File: config.mk
export PLATFORM = ihp-sg13g2
export DESIGN_NAME = seven_seg_scanner
export DESIGN_NICKNAME = d
export VERILOG_FILES = /design/src/rtl/seven_seg_scanner.sv
export SDC_FILE = /design/constraint.sdc
export NUM_CORES = 1
export LEC_CHECK = 0
export BUFFER_PORTS_ARGS = -buffer_cell sg13g2_buf_2
export CAP_MARGIN = 20
export CELL_PAD_IN_SITES_DETAIL_PLACEMENT = 0
export CELL_PAD_IN_SITES_GLOBAL_PLACEMENT = 1
export CORE_ASPECT_RATIO = 1.75
export CORE_MARGIN = 25
export CORE_UTILIZATION = 30
export DETAILED_ROUTE_END_ITERATION = 10
export PLACE_DENSITY_LB_ADDON = 0.1
export SLEW_MARGIN = 20
export SYNTH_ARGS = -nofsm -noshare
export SYNTH_HDL_FRONTEND = slang
export SYNTH_SLANG_ARGS = --single-unit
File: constraint.sdc
create_clock -name clk -period 2.3 [get_ports clk]
set_clock_uncertainty 0.05 [all_clocks]
set_input_delay 0.575 -clock clk [delete_from_list [all_inputs] [get_ports clk]]
set_output_delay 0.575 -clock clk [all_outputs]
set_load 0.03 [all_outputs]
File: src/rtl/seven_seg_scanner.sv
// Self-timed multiplexed seven-segment driver with blanking gap, per-digit PWM
// dimming, leading-zero blanking and frame-synchronous double-buffered display data.
module seven_seg_scanner #(
    parameter int NUM_DIGITS     = 8,
    parameter int SCAN_DIV       = 50000,
    parameter int BLANK_GAP      = 2,
    parameter bit SEG_ACTIVE_LOW = 1'b1,
    parameter bit COM_ACTIVE_LOW = 1'b1
) (
    input  logic                                                     clk,
    input  logic                                                     rst_n,
    input  logic [4*NUM_DIGITS-1:0]                                  digits_in,
    input  logic [NUM_DIGITS-1:0]                                    dp_in,
    input  logic [NUM_DIGITS-1:0]                                    en_in,
    input  logic                                                     load,
    input  logic                                                     lzb_en,
    input  logic [3:0]                                               brightness,
    output logic [6:0]                                               seg,
    output logic                                                     seg_dp,
    output logic [NUM_DIGITS-1:0]                                    com,
    output logic [((NUM_DIGITS > 1) ? $clog2(NUM_DIGITS) : 1)-1:0]   scan_idx,
    output logic                                                     frame_done
);

    localparam int IDX_W = (NUM_DIGITS > 1) ? $clog2(NUM_DIGITS) : 1;
    localparam int CNT_W = $clog2((SCAN_DIV > BLANK_GAP) ? SCAN_DIV : BLANK_GAP);

    typedef enum logic {
        ST_GAP,
        ST_ON
    } state_t;

    localparam state_t              ST_START = (BLANK_GAP > 0) ? ST_GAP : ST_ON;
    localparam logic [CNT_W-1:0]    ON_LAST  = CNT_W'(SCAN_DIV - 1);
    localparam logic [CNT_W-1:0]    GAP_LAST = CNT_W'(BLANK_GAP - 1);
    localparam logic [IDX_W-1:0]    IDX_LAST = IDX_W'(NUM_DIGITS - 1);
    localparam logic [NUM_DIGITS-1:0] COM_OFF = {NUM_DIGITS{COM_ACTIVE_LOW}};
    localparam logic [6:0]          SEG_OFF  = {7{SEG_ACTIVE_LOW}};
    localparam logic                DP_OFF   = SEG_ACTIVE_LOW;

    state_t                        state;
    logic [CNT_W-1:0]              cnt;
    logic [IDX_W-1:0]              idx;

    logic [NUM_DIGITS-1:0][3:0]    stg_dig;
    logic [NUM_DIGITS-1:0]         stg_dp;
    logic [NUM_DIGITS-1:0]         stg_en;
    logic                          pending;
    logic [NUM_DIGITS-1:0][3:0]    sh_dig;
    logic [NUM_DIGITS-1:0]         sh_dp;
    logic [NUM_DIGITS-1:0]         sh_en;

    logic                          at_boundary;
    logic [NUM_DIGITS-1:0]         lz_blank;
    logic                          zero_above;
    logic                          visible;
    logic                          lit;
    logic [NUM_DIGITS-1:0]         com_ah;
    logic [6:0]                    seg_ah;
    logic                          dp_ah;

    function automatic logic [6:0] decode(input logic [3:0] h);
        case (h)
            4'h0: decode = 7'b1111110;
            4'h1: decode = 7'b0110000;
            4'h2: decode = 7'b1101101;
            4'h3: decode = 7'b1111001;
            4'h4: decode = 7'b0110011;
            4'h5: decode = 7'b1011011;
            4'h6: decode = 7'b1011111;
            4'h7: decode = 7'b1110000;
            4'h8: decode = 7'b1111111;
            4'h9: decode = 7'b1111011;
            4'hA: decode = 7'b1110111;
            4'hB: decode = 7'b0011111;
            4'hC: decode = 7'b1001110;
            4'hD: decode = 7'b0111101;
            4'hE: decode = 7'b1001111;
            default: decode = 7'b1000111;
        endcase
    endfunction

    assign at_boundary = (state == ST_ON) && (cnt == ON_LAST) && (idx == IDX_LAST);

    // Walk from the most significant digit down, blanking while every digit so far is zero with no dp.
    always_comb begin
        zero_above = 1'b1;
        lz_blank   = '0;
        for (int unsigned j = 0; j < NUM_DIGITS; j++) begin
            zero_above = zero_above && (sh_dig[NUM_DIGITS-1-j] == 4'd0) && !sh_dp[NUM_DIGITS-1-j];
            lz_blank[NUM_DIGITS-1-j] = zero_above;
        end
        lz_blank[0] = 1'b0;
    end

    // During ON the slot counter starts at 0, so its low nibble doubles as the wrapping PWM phase.
    always_comb begin
        visible = sh_en[idx] && !(lzb_en && lz_blank[idx]);
        lit     = (state == ST_ON) && visible && ((brightness == 4'hF) || (cnt[3:0] < brightness));
        com_ah  = lit ? (NUM_DIGITS'(1) << idx) : '0;
        seg_ah  = lit ? decode(sh_dig[idx]) : '0;
        dp_ah   = lit && sh_dp[idx];
    end

    always_ff @(posedge clk or negedge rst_n) begin
        if (!rst_n) begin
            state      <= ST_START;
            cnt        <= '0;
            idx        <= '0;
            com        <= COM_OFF;
            seg        <= SEG_OFF;
            seg_dp     <= DP_OFF;
            scan_idx   <= '0;
            frame_done <= 1'b0;
        end else begin
            com        <= com_ah ^ COM_OFF;
            seg        <= seg_ah ^ SEG_OFF;
            seg_dp     <= dp_ah ^ DP_OFF;
            scan_idx   <= idx;
            frame_done <= at_boundary;
            case (state)
                ST_GAP: begin
                    if (cnt == GAP_LAST) begin
                        state <= ST_ON;
                        cnt   <= '0;
                    end else begin
                        cnt <= cnt + 1'b1;
                    end
                end
                default: begin
                    if (cnt == ON_LAST) begin
                        cnt   <= '0;
                        idx   <= (idx == IDX_LAST) ? '0 : idx + 1'b1;
                        state <= ST_START;
                    end else begin
                        cnt <= cnt + 1'b1;
                    end
                end
            endcase
        end
    end

    // A load on the boundary cycle re-arms pending, so it survives the swap that consumes the older staging.
    always_ff @(posedge clk or negedge rst_n) begin
        if (!rst_n) begin
            stg_dig <= '0;
            stg_dp  <= '0;
            stg_en  <= '0;
            pending <= 1'b0;
            sh_dig  <= '0;
            sh_dp   <= '0;
            sh_en   <= '0;
        end else begin
            if (at_boundary && pending) begin
                sh_dig <= stg_dig;
                sh_dp  <= stg_dp;
                sh_en  <= stg_en;
            end
            if (load) begin
                stg_dig <= digits_in;
                stg_dp  <= dp_in;
                stg_en  <= en_in;
                pending <= 1'b1;
            end else if (at_boundary) begin
                pending <= 1'b0;
            end
        end
    end

endmodule

==> flow_summary.yaml, run 1 <==
timing:
  setup_viol: 0
  hold_viol: 0
  min_period_ns: 1.88
  rsz0062_at_grt: "no"
  setup_ws_ns: 0.420
  tightest_slew_ns: 0.486
  drv_slew: 0
  drv_fanout: 1
  totalNegativeSetupSlack_ns: 0
  finalCritPeriodShare_pct: 81.7
  fmax_ghz: 0.532
  hold_ws_ns: 0.238
  slew_headroom_pct: 80.6
clocking:
  path_clk_slew_ns: 0.03
  clock_latency_ns: 0.37
  h-tree-depth: 5
  postCtsSetupBuffers: 0
  clock-root-buffer: "buf_8"
  clk_path_buf_depth: 3
  cts_tree: "done"
  ctsResizeCount: 0
  cts_sinks: 137
  hold_buffers: 0
  cts_buffers: 49
routing:
  drtIter0Drc: 134
  wl_metal3_um: 8850
  wl_um: 20500
  avgRoutedWirePerCell_um: 33.1
  drc_errors: 0
  avgViaCountPerCell: 5.99
  drt.antenna.violating_nets: 0
  drt_pass1_iterations: 4
  num_vias: 3712
  highest_layer: "Metal4"
  metal2Wirelength_um: 11600
  dr_wl_metal4_um: 81
critical_path:
  cp_num_buf_inv: 3
  worstPathArrival_ns: 2.07
  r2r_setup_slack_ns: 0.42
  crit_chain: "and4_1 > inv_2 > nor4_2 > and2_1 > nand4_1 > buf_2 > buf_1 > mux2_1"
  worst-setup-path-type: "register to register"
  cp_slowest_stage_delay_ns: 0.26
  cp.required_ns: 2.49
  cp_top_family: "simple AND/OR/NAND/NOR gates"
  r2r-end: "sh_dig[19]$_DFFE_PN0P_"
  start_kind: "register"
  cp-startpoint: "cnt[0]$_DFF_PN0_"
  worstPathMaxFanout: 8
  endpoint_kind: "register"
  crit-reg2reg-launch: "cnt[0]$_DFF_PN0_"
  cp_slowest_cell: "dfrbpq_1"
  reg2reg_depth: 8
die:
  fp.coreArea_sq_um: 36700
  initial_utilization_pct: 30.3
  io_pins: 76
  rows: 67
  die_area_sq_um: 59700
  die_h_um: 305
  nWellTaps: 0
  die_width_um: 196
placement:
  pre_cts_ws_ns: 0.332
  placed_area_sq_um: 11800
  hpwl_um: 16000
  io_buffers: 75
  routabilityCongestion: 0.477
synthesis:
  synthTopCellsByCount: "dfrbpq_1 (137), mux2_1 (104), inv_1 (32)"
  syn_nets: 520
  ys_warn_count: 1
  synth_top_cell_by_area: "dfrbpq_1"
  synthTopCellsByArea: "dfrbpq_1 (60%), mux2_1 (17%), mux4_1 (3.4%)"
  synth_cells: 464
  ys.flop_type: "dfrbpq_1"
  ys_types: 33
  yosysTopAreaCellShare_pct: 60.3
  netlist_area_sq_um: 11100
  synth.most_common_cell: "dfrbpq_1"
  yosys_register_bits: 137
  synth_area_per_cell_sq_um: 24.0
  synth-seq-area-share_pct: 60.3
cells_and_area:
  area_delta_synth_final_pct: 19.8
  nNetsFinal: 669
  num-fill-cells: 2285
  drive_above_1_share_pct: 21.6
  design_area_sq_um: 13300
  antennaDiodeCount: 0
pwr:
  p_per_area_nw_per_um2: 479
  peakVddDrop_mv: 7.38
  p_leak_uw: 1.55
global_route:
  grt_start_max_net_pins: 17
  antenna_found_initial: 0
  grt.overflow.total: 0
  grt_pass1_wl_um: 30800
  first_global_vias: 4193
  grt.total_usage_pct: 4.70
run:
  max-cap-violations: 0
worst_hold_path:
  min_path_type: "register to register"
  hold_end: "cnt[7]$_DFF_PN0_"
  hold_depth: 1
  worstHoldStart: "cnt[7]$_DFF_PN0_"
status:
  outcome: "finished with violations"
  violations: "fanout limit"
## sequential cells by signal (all words and copies together), names as in the netlist
register,cells
idx,3
com,8
seg,7
sh_dp,8
stg_en,8
seg_dp,1
cnt,16
stg_dp,8
pending,1
sh_dig,32
frame_done,1
state,1
scan_idx,3
sh_en,8
stg_dig,32
## per-stage QoR
stage	total power, uW	cells	utilization (%)
final	6390	620	36.4
after floorplan	3390	464	-
after global placement	3490	562	32.1
after CTS	6430	620	36.4
after detailed placement	3490	562	32.1
after global routing	6580	620	36.4
## layout make-up
cell class | instances | area (sq um) | area share [%]
flip-flops and latches | 137 | 6710 | 50.3
multi-input cells | 262 | 3790 | 28.4
clock buffers | 49 | 1500 | 11.3
repair buffers | 130 | 1110 | 8.35
inverters | 33 | 181 | 1.36
clock inverters | 9 | 49.0 | 0.367
## per-layer routing
layer   global-route usage [%]  vias up
Metal1                       -     2033
Metal2                    12.0     1661
Metal3                    7.34       18
Metal4                       0        0
Metal5                       0        -
## power by group
group,switching (uW),internal (uW)
registers,32.6,3280
logic,61.1,83.8
clock network,855,2070
total,949,5440
## layout by cell type (no fill, tap or decap), drive strengths merged, types with 11 or more instances in the layout
cell type / count
nor4: 11
xnor2: 16
buf: 179
nand2: 15
nor2: 20
inv: 42
nor2b: 11
dfrbpq: 137
mux2: 104
## worst max path at each step
stage                             end  slack [ns]  cells after the start
2_1_floorplan        com[2]$_DFF_PN1_        0.77                      8
3_3_place_gp         com[6]$_DFF_PN1_        0.36                      8
3_5_place_dp         seg[1]$_DFF_PN1_        0.33                      8
4_1_cts        sh_dig[19]$_DFFE_PN0P_        0.37                      8
5_1_grt         sh_dig[7]$_DFFE_PN0P_        0.22                      8
6_report       sh_dig[19]$_DFFE_PN0P_        0.42                      8
## kinds of logic after synthesis
kind of cell	count (synthesis)	share of synthesized area [%]
multiplexers	114	20.4
flip-flops	137	60.3
AND/OR/NAND/NOR	110	9.33
AO/OA/AOI/OAI	19	1.84
XOR/XNOR	19	2.48
buffers and inverters	65	5.73
Power figures use the tool's default switching activity.
==> run 2: changes to the inputs <==
==> constraint.sdc (replaced) <==
create_clock -name clk -period 1.95 [get_ports clk]
set_clock_uncertainty 0.05 [all_clocks]
set_input_delay 0.4875 -clock clk [delete_from_list [all_inputs] [get_ports clk]]
set_output_delay 0.4875 -clock clk [all_outputs]
set_load 0.03 [all_outputs]
==> run 2 against run 1 <==
  * The run still ends with fanout limit unresolved
  * Fmax is 6.7% higher
  * Sequential power is 18% higher
  * First-iteration DRC count rose by 39%
  * Cell area grew 0.56%
  * Critical path depth is 2 higher
  * Combinational power up 20%
  * Register-to-register slack worse by 0.23 ns
  * Via count grew 0.84%
  * Die area stayed put
  * Core utilization grew 0.20 points
==> flow_summary.yaml, run 2 (synthesis results as in run 1) <==
clocking:
  clock-root-buffer: "buf_8"
  ctsResizeCount: 0
  hold_buffers: 0
  path_clk_slew_ns: 0.02
  clock_latency_ns: 0.37
  clk_path_buf_depth: 3
  cts_sinks: 137
  postCtsSetupBuffers: 0
  cts_buffers: 49
  cts_tree: "done"
  h-tree-depth: 5
timing:
  drv_fanout: 1
  finalCritPeriodShare_pct: 90.3
  drv_slew: 0
  slew_headroom_pct: 83.4
  rsz0062_at_grt: "no"
  fmax_ghz: 0.568
  min_period_ns: 1.76
  totalNegativeSetupSlack_ns: 0
  hold_viol: 0
  setup_viol: 0
  tightest_slew_ns: 0.416
placement:
  placed_area_sq_um: 11900
  routabilityCongestion: 0.484
  hpwl_um: 16600
  io_buffers: 75
  placedCellCount: 567
pwr:
  p_leak_uw: 1.55
  peakVddDrop_mv: 8.42
  p_per_area_nw_per_um2: 562
  total_power_uw: 7540
routing:
  drtIter0Drc: 186
  drc_errors: 0
  avgViaCountPerCell: 5.99
  drt.antenna.violating_nets: 0
  num_vias: 3743
  wl_um: 21300
  avgRoutedWirePerCell_um: 34.0
  drt_pass1_iterations: 4
global_route:
  antenna_found_initial: 0
  first_global_vias: 4229
  grt_pass1_wl_um: 31700
  grt.total_usage_pct: 4.89
  grt_start_max_net_pins: 17
  grt.overflow.total: 0
die:
  die_h_um: 305
  initial_utilization_pct: 30.3
  io_pins: 76
  rows: 67
  die_area_sq_um: 59700
  fp.coreArea_sq_um: 36700
  nWellTaps: 0
  die_width_um: 196
cells_and_area:
  antennaDiodeCount: 0
  mostFrequentLayoutCell: "dfrbpq_1"
  design_area_sq_um: 13400
  instances_no_fill: 625
  final_cell_mix: "dfrbpq_1 (136), mux2_1 (104), buf_2 (86)"
  nNetsFinal: 674
  drive_above_1_share_pct: 22.9
  num-fill-cells: 2270
  largestRegisters: "sh_dig (32), stg_dig (32), cnt (16)"
  area_delta_synth_final_pct: 20.5
status:
  violations: "fanout limit"
  outcome: "finished with violations"
critical_path:
  cp.required_ns: 2.15
  worstPathArrival_ns: 1.96
  start_kind: "register"
  endpoint_kind: "register"
  r2r_setup_slack_ns: 0.19
  worst-setup-path-type: "register to register"
  worstPathMaxFanout: 8
run:
  max-cap-violations: 0
worst_hold_path:
  min_path_type: "register to register"
==> run 2: cell count changes in the layout (fill, tap and decap cells not counted) <==
cell	change
buf_1	-2
buf_2	+5
nor2b_1	-1
buf_8	+1
nor2b_2	+1
dfrbpq_2	+1
dfrbpq_1	-1
buf_4	+1
==> run 2: layout make-up <==
class	instances	area (sq um)	share of cell area [%]
clock buffers	49	1500	11.2
multi-input cells	262	3790	28.3
flip-flops and latches	137	6710	50.0
repair buffers	135	1180	8.81
clock inverters	9	49.0	0.365
inverters	33	181	1.35
==> run 2: worst max-delay path, stage by stage (launching register included) <==
cell	delay [ns]
dfrbpq_2	0.26
buf_4	0.14
buf_1	0.19
buf_1	0.14
nor2_1	0.07
nand3_1	0.07
nand4_1	0.13
buf_2	0.15
buf_1	0.15
o21ai_1	0.15
and3_1	0.14
==> run 2: final timing paths <==
| path | start | to | depth (start not counted) |
|---|---|---|---|
| setup / recovery | idx[1]$_DFFE_PN0P_ | seg[4]$_DFF_PN1_ | 10 |
| hold / removal | idx[1]$_DFFE_PN0P_ | scan_idx[1]$_DFF_PN0_ | 0 |
| setup reg to reg | idx[1]$_DFFE_PN0P_ | seg[4]$_DFF_PN1_ | 10 |
| hold reg to reg | idx[1]$_DFFE_PN0P_ | scan_idx[1]$_DFF_PN0_ | 0 |
| max in group asynchronous | rst_n | sh_dig[10]$_DFFE_PN0P_ | 3 |
| min in group asynchronous | rst_n | frame_done$_DFF_PN0_ | 1 |
==> run 2: per-stage QoR <==
stage / utilization [%] / hold slack [ns] / worst slack [ns]
6_report: 36.6 / 0.237 / 0.189
5_1_grt: 36.6 / 0.212 / 0.00533
4_1_cts: 36.5 / 0.225 / 0.0459
3_5_place_dp: 32.3 / 0.237 / 0.0605
3_3_place_gp: 32.3 / 0.233 / 0.150
2_1_floorplan: - / 0.142 / 0.510
==> run 2: metal layers <==
| layer | routed length [um] | global-route usage (%) |
|---|---|---|
| Metal5 | 0 | 0 |
| Metal4 | 358 | 0 |
| Metal3 | 8730 | 7.23 |
| Metal2 | 12200 | 12.9 |
==> run 2: power breakdown <==
group	switching [uW]	total (uW)	internal, uW
Combinational	73.9	174	100
Sequential	38.0	3910	3870
Clock	1010	3450	2440
==> run 3: changes to the inputs <==
--- a/config.mk
+++ b/config.mk
@@ -5,6 +5,7 @@
 export SDC_FILE = /design/constraint.sdc
 export NUM_CORES = 1
 export LEC_CHECK = 0
+export ABC_AREA = 1
 export BUFFER_PORTS_ARGS = -buffer_cell sg13g2_buf_2
 export CAP_MARGIN = 20
 export CELL_PAD_IN_SITES_DETAIL_PLACEMENT = 0
@@ -13,6 +14,8 @@
 export CORE_MARGIN = 25
 export CORE_UTILIZATION = 30
 export DETAILED_ROUTE_END_ITERATION = 10
+export GPL_ROUTABILITY_DRIVEN = 0
+export MAX_ROUTING_LAYER = Metal4
 export PLACE_DENSITY_LB_ADDON = 0.1
 export SLEW_MARGIN = 20
 export SYNTH_ARGS = -nofsm -noshare
==> run 3 against run 2 <==
  * The run still ends with fanout limit unresolved
  * Register-to-register slack improved by 0.06 ns
  * Core utilization increased by 1.4 points
  * Synthesized area decreased by 1.6%
  * Critical path depth increased by 2
  * Die area decreased by 1.3%
  * Sequential power about the same
  * Flip-flop and latch count unchanged
  * Wire length increased by 11%
  * Highest routed layer unchanged
==> flow_summary.yaml, run 3 <==
cells_and_area:
  final_cell_mix: "nand2_1 (151), dfrbpq_1 (137), o21ai_1 (112)"
  largestRegisters: "sh_dig (32), stg_dig (32), cnt (16)"
  design_area_sq_um: 13600
  area_delta_synth_final_pct: 24.5
  register_area_sq_um: 6710
  antennaDiodeCount: 0
  num-fill-cells: 2312
  drive_above_1_share_pct: 16.7
  multi_input_area_sq_um: 3500
  nNetsFinal: 904
  instances_no_fill: 855
  mostFrequentLayoutCell: "nand2_1"
pwr:
  pwr-share-seq_pct: 51.5
  switching_share_pct: 15.3
  switching_power_uw: 1150
  clkPwrFrac_pct: 45.9
  combPwrFrac_pct: 2.6
  internal_power_uw: 6390
  p_leak_uw: 1.46
  p_per_area_nw_per_um2: 553
  peakVddDrop_mv: 11.1
timing:
  setup_viol: 0
  fmax_ghz: 0.588
  setup_ws_ns: 0.250
  hold_viol: 0
  min_period_ns: 1.70
  drv_fanout: 1
  totalNegativeSetupSlack_ns: 0
  rsz0062_at_grt: "no"
  tightest_slew_ns: 0.385
  slew_headroom_pct: 84.6
  finalCritPeriodShare_pct: 87.2
  drv_slew: 0
  hold_ws_ns: 0.207
synthesis:
  synth_top_cell_by_area: "dfrbpq_1"
  yosysTopAreaCellShare_pct: 61.2
  synth_cells: 668
  synth_area_per_cell_sq_um: 16.4
  ys.flop_type: "dfrbpq_1"
  netlist_area_sq_um: 11000
  ys_warn_count: 1
  yosys_register_bits: 137
  synthTopCellsByCount: "nand2_1 (151), dfrbpq_1 (137), o21ai_1 (112)"
  synthTopCellsByArea: "dfrbpq_1 (61%), nand2_1 (10%), o21ai_1 (9.3%)"
  ys_types: 26
  synth-seq-area-share_pct: 61.2
  synth.most_common_cell: "nand2_1"
  syn_nets: 724
die:
  die_h_um: 303
  io_pins: 76
  die_area_sq_um: 58900
  initial_utilization_pct: 30.5
  rows: 66
  nWellTaps: 0
  die_width_um: 194
  fp.coreArea_sq_um: 35900
routing:
  drtIter0Drc: 282
  avgRoutedWirePerCell_um: 27.7
  num_vias: 4900
  avgViaCountPerCell: 5.73
  drt.antenna.violating_nets: 0
  wl_um: 23700
  drc_errors: 0
  drt_pass1_iterations: 4
clocking:
  ctsResizeCount: 0
  clk_path_buf_depth: 3
  path_clk_slew_ns: 0.02
  postCtsSetupBuffers: 0
  hold_buffers: 0
  h-tree-depth: 5
  clock_latency_ns: 0.37
  cts_tree: "done"
  clock-root-buffer: "buf_8"
  cts_buffers: 49
  cts_sinks: 137
critical_path:
  worst-setup-path-type: "register to register"
  cp_num_buf_inv: 5
  cp_slowest_cell: "dfrbpq_1"
  reg2reg_depth: 12
  worstPathMaxFanout: 8
  cp_num_cells: 12
  endpoint_kind: "register"
  cp_top_family: "buffers and inverters"
  cp.required_ns: 2.14
  cp_slowest_stage_delay_ns: 0.21
  worstPathArrival_ns: 1.89
  crit_chain: "inv_1 > nand2_1 > inv_1 > buf_1 > buf_1 > a221oi_1 > a21oi_1 > buf_1 > nor2_1 > nand2_1 > nand2_1 > nor2_1"
  start_kind: "register"
worst_hold_path:
  min_path_type: "register to register"
  hold_depth: 0
global_route:
  grt_pass1_wl_um: 36400
  grt.overflow.total: 0
  grt_start_max_net_pins: 17
  antenna_found_initial: 0
  grt.total_usage_pct: 7.57
  first_global_vias: 5153
status:
  violations: "fanout limit"
  outcome: "finished with violations"
placement:
  placed_area_sq_um: 12100
  hpwl_um: 18900
  placedCellCount: 797
  pre_cts_ws_ns: 0.223
  io_buffers: 75
run:
  max-cap-violations: 0
-- run 3: changes by cell type in the layout (fill, tap and decap cells not counted), moves of 10 or more --
cell	change
a21oi_1	+18
buf_1	+28
inv_1	+65
mux2_1	-104
mux4_1	-10
nand2_1	+136
o21ai_1	+103
-- run 3: per-layer routing --
layer,wire [um],global-route usage [%],vias to the layer above
Metal1,-,-,2640
Metal2,13400,14.6,2183
Metal3,9570,7.93,77
Metal4,682,0.0664,0
Metal5,0,-,-
-- run 3: final cells by class --
class,count,area share (%)
Multi-Input combinational cell,403,25.6
Clock buffer,49,11.0
Sequential cell,137,49.2
Inverter,97,3.87
Timing Repair Buffer,160,9.93
Clock inverter,9,0.359
-- run 3: kinds of logic after synthesis --
| family | count (synthesis) | share of synthesized area (%) |
|---|---|---|
| AOI/OAI and AO/OA | 147 | 12.5 |
| xor gates and xnor gates | 8 | 1.06 |
| buffers and inverters | 128 | 6.87 |
| DFF | 137 | 61.2 |
| and+or+nand+nor | 248 | 18.3 |
-- run 3: power groups by stage --
stage	registers (uW)	logic, uW	clock network (uW)
after detailed placement	3910	202	0
final	3880	197	3460
after global placement	3910	198	0
after CTS	3880	203	3510
after global routing	3880	228	3650
after floorplan	3910	76.3	0
-- run 3: final timing paths --
check / start / to / slack, ns
worst max-delay path: idx[0]$_DFFE_PN0P_ / seg[5]$_DFF_PN1_ / 0.25
min in group asynchronous: rst_n / stg_dig[10]$_DFFE_PN0P_ / 0.38
max in group asynchronous: rst_n / stg_dp[3]$_DFFE_PN0P_ / 0.98
worst min register to register: idx[0]$_DFFE_PN0P_ / scan_idx[0]$_DFF_PN0_ / 0.21
worst min-delay path: idx[0]$_DFFE_PN0P_ / scan_idx[0]$_DFF_PN0_ / 0.21
worst max register to register: idx[0]$_DFFE_PN0P_ / seg[5]$_DFF_PN1_ / 0.25
-- run 3: per-stage QoR --
| stage | total power (uW) | utilization (%) |
|---|---|---|
| finish | 7540 | 38.0 |
| global route | 7760 | 38.0 |
| CTS | 7600 | 38.0 |
| detailed placement | 4110 | 33.7 |
| global placement | 4110 | 33.6 |
| floorplan | 3990 | - |
